**config.mk**
```make
export PLATFORM = ihp-sg13g2
export DESIGN_NAME = cfg_alu_flat
export DESIGN_NICKNAME = d
export VERILOG_FILES = /design/src/rtl/cfg_alu_if.sv /design/src/rtl/cfg_alu.sv /design/src/flat_wrapper.sv
export SDC_FILE = /design/constraint.sdc
export NUM_CORES = 1
export LEC_CHECK = 0
export BUFFER_PORTS_ARGS = -buffer_cell sg13g2_buf_2
export CAP_MARGIN = 20
export CORE_MARGIN = 18
export CORE_UTILIZATION = 30
export DETAILED_ROUTE_END_ITERATION = 6
export HOLD_SLACK_MARGIN = 0.12
export SLEW_MARGIN = 20
export SYNTH_ARGS = -nofsm -noshare
export SYNTH_HDL_FRONTEND = slang
export SYNTH_SLANG_ARGS = --single-unit
```
**constraint.sdc**
```tcl
create_clock -name clk -period 1.66 [get_ports clk]
set_input_delay 0.249 -clock clk [delete_from_list [all_inputs] [get_ports clk]]
set_output_delay 0.249 -clock clk [all_outputs]
set_load 0.005 [all_outputs]
```
**src/rtl/cfg_alu_if.sv**
```systemverilog
// Operand/opcode/result bundle for the configurable ALU.
// The master drives A/B/Sel and the slave (the ALU) returns the registered Y.
interface cfg_alu_if;
    logic [3:0] A;
    logic [3:0] B;
    logic [3:0] Sel;
    logic [5:0] Y;

    modport master (output A, output B, output Sel, input Y);
    modport slave  (input A, input B, input Sel, output Y);
endinterface

```
**src/rtl/cfg_alu.sv**
```systemverilog
// 4-bit configurable ALU with a registered 6-bit result.
// Only the functional unit picked by Sel sees live operands; the others are held at zero.
module cfg_alu (
    input  logic     clk,
    input  logic     rst,
    cfg_alu_if.slave bus
);
    localparam logic [3:0] OP_ADD  = 4'h0;
    localparam logic [3:0] OP_SUB  = 4'h1;
    localparam logic [3:0] OP_MUL  = 4'h2;
    localparam logic [3:0] OP_AND  = 4'h3;
    localparam logic [3:0] OP_OR   = 4'h4;
    localparam logic [3:0] OP_XOR  = 4'h5;
    localparam logic [3:0] OP_NAND = 4'h6;
    localparam logic [3:0] OP_NOR  = 4'h7;
    localparam logic [3:0] OP_XNOR = 4'h8;
    localparam logic [3:0] OP_NOT  = 4'h9;
    localparam logic [3:0] OP_SHL  = 4'hA;
    localparam logic [3:0] OP_SHR  = 4'hB;
    localparam logic [3:0] OP_ROL  = 4'hC;
    localparam logic [3:0] OP_INC  = 4'hD;
    localparam logic [3:0] OP_DEC  = 4'hE;
    localparam logic [3:0] OP_CMP  = 4'hF;

    logic [3:0] add_a, add_b, sub_a, sub_b, mul_a, mul_b;
    logic [3:0] lgc_a, lgc_b, sh_a, sh_b, inc_a, dec_a, cmp_a, cmp_b;

    logic [5:0] add_y, sub_y, mul_y, shl_y, shr_y, rol_y, inc_y, dec_y, cmp_y;
    logic [3:0] lgc_y;
    logic [7:0] mul_p;
    logic [7:0] rol_w;
    logic [1:0] sh_amt;

    logic [5:0] y_d, y_q;

    // Operand isolation: every unit's inputs stay at zero unless that unit is selected.
    always_comb begin
        add_a = '0; add_b = '0;
        sub_a = '0; sub_b = '0;
        mul_a = '0; mul_b = '0;
        lgc_a = '0; lgc_b = '0;
        sh_a  = '0; sh_b  = '0;
        inc_a = '0; dec_a = '0;
        cmp_a = '0; cmp_b = '0;
        case (bus.Sel)
            OP_ADD: begin add_a = bus.A; add_b = bus.B; end
            OP_SUB: begin sub_a = bus.A; sub_b = bus.B; end
            OP_MUL: begin mul_a = bus.A; mul_b = bus.B; end
            OP_AND, OP_OR, OP_XOR, OP_NAND, OP_NOR, OP_XNOR, OP_NOT: begin
                lgc_a = bus.A;
                lgc_b = bus.B;
            end
            OP_SHL, OP_SHR, OP_ROL: begin sh_a = bus.A; sh_b = bus.B; end
            OP_INC: inc_a = bus.A;
            OP_DEC: dec_a = bus.A;
            OP_CMP: begin cmp_a = bus.A; cmp_b = bus.B; end
            default: ;
        endcase
    end

    assign add_y = {2'b00, add_a} + {2'b00, add_b};
    assign sub_y = {2'b00, sub_a} - {2'b00, sub_b};
    assign mul_p = {4'b0000, mul_a} * {4'b0000, mul_b};
    assign mul_y = (mul_p > 8'd63) ? 6'd63 : mul_p[5:0];

    always_comb begin
        lgc_y = 4'd0;
        case (bus.Sel)
            OP_AND:  lgc_y = lgc_a & lgc_b;
            OP_OR:   lgc_y = lgc_a | lgc_b;
            OP_XOR:  lgc_y = lgc_a ^ lgc_b;
            OP_NAND: lgc_y = ~(lgc_a & lgc_b);
            OP_NOR:  lgc_y = ~(lgc_a | lgc_b);
            OP_XNOR: lgc_y = ~(lgc_a ^ lgc_b);
            OP_NOT:  lgc_y = ~lgc_a;
            default: lgc_y = 4'd0;
        endcase
    end

    // Rotate is done by shifting a doubled copy and keeping the upper nibble.
    assign sh_amt = sh_b[1:0];
    assign shl_y  = {2'b00, sh_a} << sh_amt;
    assign shr_y  = {2'b00, sh_a >> sh_amt};
    assign rol_w  = {sh_a, sh_a} << sh_amt;
    assign rol_y  = {2'b00, rol_w[7:4]};

    assign inc_y = {2'b00, inc_a} + 6'd1;
    assign dec_y = {2'b00, dec_a} - 6'd1;
    assign cmp_y = {3'b000, cmp_a > cmp_b, cmp_a == cmp_b, cmp_a < cmp_b};

    always_comb begin
        y_d = 6'd0;
        case (bus.Sel)
            OP_ADD:  y_d = add_y;
            OP_SUB:  y_d = sub_y;
            OP_MUL:  y_d = mul_y;
            OP_AND, OP_OR, OP_XOR, OP_NAND, OP_NOR, OP_XNOR, OP_NOT:
                     y_d = {2'b00, lgc_y};
            OP_SHL:  y_d = shl_y;
            OP_SHR:  y_d = shr_y;
            OP_ROL:  y_d = rol_y;
            OP_INC:  y_d = inc_y;
            OP_DEC:  y_d = dec_y;
            OP_CMP:  y_d = cmp_y;
            default: y_d = 6'd0;
        endcase
    end

    always_ff @(posedge clk or posedge rst) begin
        if (rst) begin
            y_q <= 6'd0;
        end else begin
            y_q <= y_d;
        end
    end

    assign bus.Y = y_q;
endmodule

```
**src/flat_wrapper.sv**
```systemverilog
// flat-port wrapper written by rule: the top's interface ports become plain ports
module cfg_alu_flat 
  (clk, rst, bus_A, bus_B, bus_Sel, bus_Y);
  cfg_alu_if bus_i ();
  input  logic clk;
  input  logic rst;
  input wire logic [$bits(bus_i.A)-1:0] bus_A;
  input wire logic [$bits(bus_i.B)-1:0] bus_B;
  input wire logic [$bits(bus_i.Sel)-1:0] bus_Sel;
  output wire logic [$bits(bus_i.Y)-1:0] bus_Y;
  assign bus_i.A = bus_A;
  assign bus_i.B = bus_B;
  assign bus_i.Sel = bus_Sel;
  assign bus_Y = bus_i.Y;
  cfg_alu u_core (.clk(clk), .rst(rst), .bus(bus_i));
endmodule
```
==> run summary, run 1 <==
Max-fanout violation count - 0
Post-CTS Setup Inserts - 0
DRT Pass-1 Iters - 4
Yosys top cell by area - nand2_1
Clock slew at reported path FFs - 0.03 ns
Tap cells - 0
Avg WL per Cell - 23.7 µm
Crit end category - flip-flop
Yosys warning total - 1
Global route overflow - 0
Slew headroom - 88.1%
Leakage power total - 508 nW
Clock Power Share - 14.1%
Minimum clock period after layout - 1.55 ns
Share of layout cells above drive strength 1 - 9.43%
Total GRT Usage - 5.86%
Number of diodes - 0
Metal3 wire len - 4280 µm
Setup crit start kind - input port
Initial antenna violation count - 0
Register bit total from synthesis - 6
Synth Flop Type - dfrbpq_1
Sink Count - 6
Max clock buf depth - 2
WS Path Type - input port to flip-flop
Switching share of total power - 36.6%
DIE AREA - 21500 µm²
Core Rows - 29
Sequential share of power - 32.5%
Synth top cells by count - nand2_1 (51), o21ai_1 (39), a21oi_1 (31)
Max reg flops - 6
Max Used Layer - Metal4
Switching Power - 0.000249 W
Die width - 147 µm
Area growth from synthesis to layout - 9.83%
Post-synthesis sequential area ratio - 8.00%
Vias after detailed routing - 2760
Max IR drop VDD - 3340 µV
Critical path required time - 1.68 ns
Cells after Synth - 349
Crit path DAT - 1.58 ns
CP Max Fanout - 8
Syn nets - 363
CTS root buf - buf_4
Vias in the first global route - 2574
# hold bufs at CTS - 0
Core Area - 12100 µm²
Global-route wire length before repair - 15300 µm
Final setup violating endpoints - 0
Area after DPL - 3990 µm²
CTS tree - done
Final Max Tran Viols - 0
WL Metal4 - 473 µm
Cts bufs inserted - 3
Avg Inst Size Synth - 10.5 µm²
Pin count of the biggest net entering global routing - 9
Metal2 WL - 4800 µm
Port Buffer Count - 19
Post-Layout Inst Area - 4040 µm²
Antenna Violating Nets Remaining - 0
Pwr per Cell Area - 169 nW/µm²
Comb pwr share - 53.4%
Outcome - complete, no violations
Synth Cell Area - 3670 µm²
Slew @ Worst Pin - 0.298 ns
Vias per cell - 6.85
NumNets Final - 419
Gp weighted congestion - 0.516
I/O pin count - 20
Tcrit/Tclk final - 93.6%
TNS Setup - 0 ns
1st-iter DRT viols - 335
Placed wire-length estimate - 7970 µm
Initial Utilization - 30.4%
RSZ-0062 raised after global routing - no
Achievable Freq - 0.643 GHz
Yosys cell types - 30
Most frequent cell after synthesis - nand2_1
Die Ht - 147 µm
H-tree Lvls - 1
Top post-synthesis cells by area - nand2_1 (10%), o21ai_1 (9.6%), dfrbpq_1 (8.0%), a21oi_1 (7.7%), a221oi_1 (6.7%)
Cell internal pwr - 0.000431 W
Max-cap violations - 0
Post-CTS resize count - 0
Final count of hold timing violations - 0
Post-synth top area share - 10.1%
Worst hold path type - input port to async pin
Final WL - 9550 µm
Remaining DRCs - 0
## logic make-up after synthesis
kind of cell              after synthesis  synth area share (%)
buffers and inverters                  40                  10.7
muxes                                   8                  3.95
xor gates and xnor gates               15                  5.93
and+or+nand+nor                       169                  39.8
DFF                                     6                  8.00
AOI/OAI and AO/OA                     111                  31.6
## final timing paths
check / start / to / slack (ns) / cells past startpoint
setup / recovery: bus_B[1] / u_core.bus.Y[1]$_DFF_PP0_ / 0.11 / 9
hold / removal: rst / u_core.bus.Y[3]$_DFF_PP0_ / 0.41 / 2
min in group clk: bus_Sel[2] / u_core.bus.Y[2]$_DFF_PP0_ / 0.57 / 5
max in group asynchronous: rst / u_core.bus.Y[2]$_DFF_PP0_ / 1.23 / 2
## critical path: stages
cell     delay [ns]
buf_2          0.08
buf_2          0.13
buf_2          0.15
buf_1          0.16
xnor2_1        0.18
xor2_1         0.10
and2_1         0.11
nor4_1         0.27
nand3_1        0.13
## stage by stage
stage	instances	hold slack [ns]	total power [W]	setup WS, ns	util, %
6_report	403	0.406	0.000680	0.105	33.3
3_5_place_dp	400	0.471	0.000576	0.0318	33.0
2_1_floorplan	349	0.404	0.000475	0.344	-
3_3_place_gp	400	0.474	0.000573	0.0514	33.0
5_1_grt	403	0.421	0.000723	0.00666	33.3
4_1_cts	403	0.412	0.000674	0.192	33.3
## cell usage in the layout, fill, tap and decap left out, types with 11 or more instances in the layout
cell and instances:
nor2_1 30, a22oi_1 13, and2_1 13, a21oi_1 31, a21o_1 11, inv_1 13
nand3_1 16, buf_1 44, buf_2 31, xnor2_1 11, o21ai_1 39, a221oi_1 17
nand2b_1 13, nand2_1 51
## power by group through the flow
stage | Clock [W] | Combinational (W) | Sequential [W]
CTS | 0.0000984 | 0.000355 | 0.000221
global placement | 0 | 0.000350 | 0.000222
finish | 0.0000961 | 0.000363 | 0.000221
floorplan | 0 | 0.000251 | 0.000223
global route | 0.000103 | 0.000398 | 0.000222
detailed placement | 0 | 0.000354 | 0.000222
## layer usage
layer / vias up / global-route usage (%)
Metal5: - / 0
Metal4: 0 / 0.108
Metal3: 118 / 9.16
Metal2: 1277 / 14.9
Metal1: 1365 / -
## area by class of cell
class	instances	area [µm²]
Clock buffer	3	43.5
Fill cell	871	8070
Inverter	15	85.3
Multi-Input combinational cell	303	2990
Sequential cell	6	294
Timing Repair Buffer	76	624
(Power assumes the default switching activity.)
==> run 2, diff against run 1 <==
--- a/config.mk
+++ b/config.mk
@@ -10,6 +10,7 @@
 export CORE_MARGIN = 18
 export CORE_UTILIZATION = 30
 export DETAILED_ROUTE_END_ITERATION = 6
+export GPL_TIMING_DRIVEN = 0
 export HOLD_SLACK_MARGIN = 0.12
 export SLEW_MARGIN = 20
 export SYNTH_ARGS = -nofsm -noshare
==> run 2 against run 1 <==
Clock power is 0.7% higher; worst hold slack better by 0.0061 ns; non-clock buffer count shrank 4; critical path depth rose by 2; core utilization rose by 1.7 points; sequential share of layout area fell by 0.36 points; first-iteration DRC count is 14% lower; critical path type unchanged; highest routed layer is now Metal5.
==> run summary, run 2 (synthesis gave the netlist of run 1 again) <==
Finished Layout Cells - 399
Crit end category - flip-flop
Die Ht - 147 µm
Most common cell after layout, fill and taps aside - nand2_1
Pwr per Cell Area - 168 nW/µm²
Cts bufs inserted - 3
Area growth from synthesis to layout - 15.5%
Vias per cell - 7.15
Slew headroom - 86.5%
Setup ws final - 0.0763 ns
Achievable Freq - 0.631 GHz
Max clock buf depth - 2
DIE AREA - 21500 µm²
NumNets Final - 415
CP Max Fanout - 8
Max-cap violations - 0
Number of diodes - 0
Vias in the first global route - 2660
Gp weighted congestion - 0.562
Global route overflow - 0
# hold bufs at CTS - 0
Dpl ws - -0.440 ns
Total power - 0.000714 W
1st-iter DRT viols - 288
Initial antenna violation count - 0
Placed cells - 392
Remaining DRCs - 0
Total GRT Usage - 6.45%
Max-fanout violation count - 0
Die width - 147 µm
Max reg flops - 6
Vias after detailed routing - 2853
Metal2 WL - 4700 µm
WL Metal4 - 1110 µm
Pin count of the biggest net entering global routing - 9
Worst hold path type - input port to async pin
Tap cells - 0
Leakage power total - 505 nW
Share of layout cells above drive strength 1 - 14.8%
CTS root buf - buf_4
Post-layout util - 35.1%
Final setup violating endpoints - 0
Commonest non-fill, non-tap cells in the layout - nand2_1 (51), o21ai_1 (39), buf_2 (32)
Outcome - complete, no violations
Initial Utilization - 30.4%
Final count of hold timing violations - 0
Placed wire-length estimate - 8400 µm
Antenna Violating Nets Remaining - 0
WS Path Type - input port to flip-flop
Tcrit/Tclk final - 95.4%
Avg WL per Cell - 26.1 µm
H-tree Lvls - 1
CTS tree - done
I/O pin count - 20
Global-route wire length before repair - 16500 µm
Port Buffer Count - 18
Core Area - 12100 µm²
Clock slew at reported path FFs - 0.03 ns
CP Launch Point - bus_A[0]
Setup crit start kind - input port
Final WL - 10400 µm
Metal3 wire len - 4600 µm
Max IR drop VDD - 2060 µV
Sink Count - 6
Crit path DAT - 1.60 ns
Final Max Tran Viols - 0
Core Rows - 29
Slew @ Worst Pin - 0.339 ns
Critical path required time - 1.68 ns
Minimum clock period after layout - 1.58 ns
DRT Pass-1 Iters - 4
==> run 2: worst paths after layout <==
kind / slack (ns) / end
max in group asynchronous: 1.23 / u_core.bus.Y[3]$_DFF_PP0_
setup / recovery: 0.08 / u_core.bus.Y[5]$_DFF_PP0_
min in group clk: 0.51 / u_core.bus.Y[0]$_DFF_PP0_
hold / removal: 0.41 / u_core.bus.Y[1]$_DFF_PP0_
==> run 2: cell type report <==
| cell class | instances | area [µm²] |
|---|---|---|
| Inverter | 15 | 88.9 |
| Multi-Input combinational cell | 303 | 3020 |
| Timing Repair Buffer | 47 | 479 |
| Buffer | 25 | 321 |
| Clock buffer | 3 | 43.5 |
| Sequential cell | 6 | 294 |
| Fill cell | 847 | 7860 |
==> run 2: through the flow <==
| stage | TNS (ns) | cell area (µm²) | hold WS, ns |
|---|---|---|---|
| finish | 0 | 4240 | 0.413 |
| CTS | 0 | 4110 | 0.418 |
| detailed placement | -1.99 | 4020 | 0.470 |
| global route | -0.0131 | 4240 | 0.444 |
| global placement | -0.0457 | 3840 | 0.471 |
| floorplan | 0 | 3670 | 0.404 |
==> run 2: metal layers <==
| metal | share of wire [%] | global-route usage [%] |
|---|---|---|
| Metal3 | 44 | 9.68 |
| Metal5 | 0.0096 | 0 |
| Metal4 | 11 | 0.734 |
| Metal2 | 45 | 16.3 |
==> run 2: worst max-delay path: stages <==
cell and delay, ns:
buf_4 0.10, buf_16 0.08, buf_4 0.11, inv_2 0.06, buf_8 0.09, o21ai_1 0.08, nand4_1 0.16, a221oi_1 0.25
mux2_1 0.22, o21ai_1 0.09, nand4_1 0.10
==> run 2: timing repair <==
action | 4_1_cts | 5_1_grt
setup buffers | 0 | 4
resized for setup | 13 | 16
hold endpoints to repair | 0 | 0
setup endpoints to repair | 6 | 6
pin swaps | 4 | 11
==> run 2: power by group <==
part / internal (W) / switching (W)
Sequential: 0.000218 / 0.00000240
Combinational: 0.000168 / 0.000228
Clock: 0.0000657 / 0.0000307
Total: 0.000452 / 0.000261
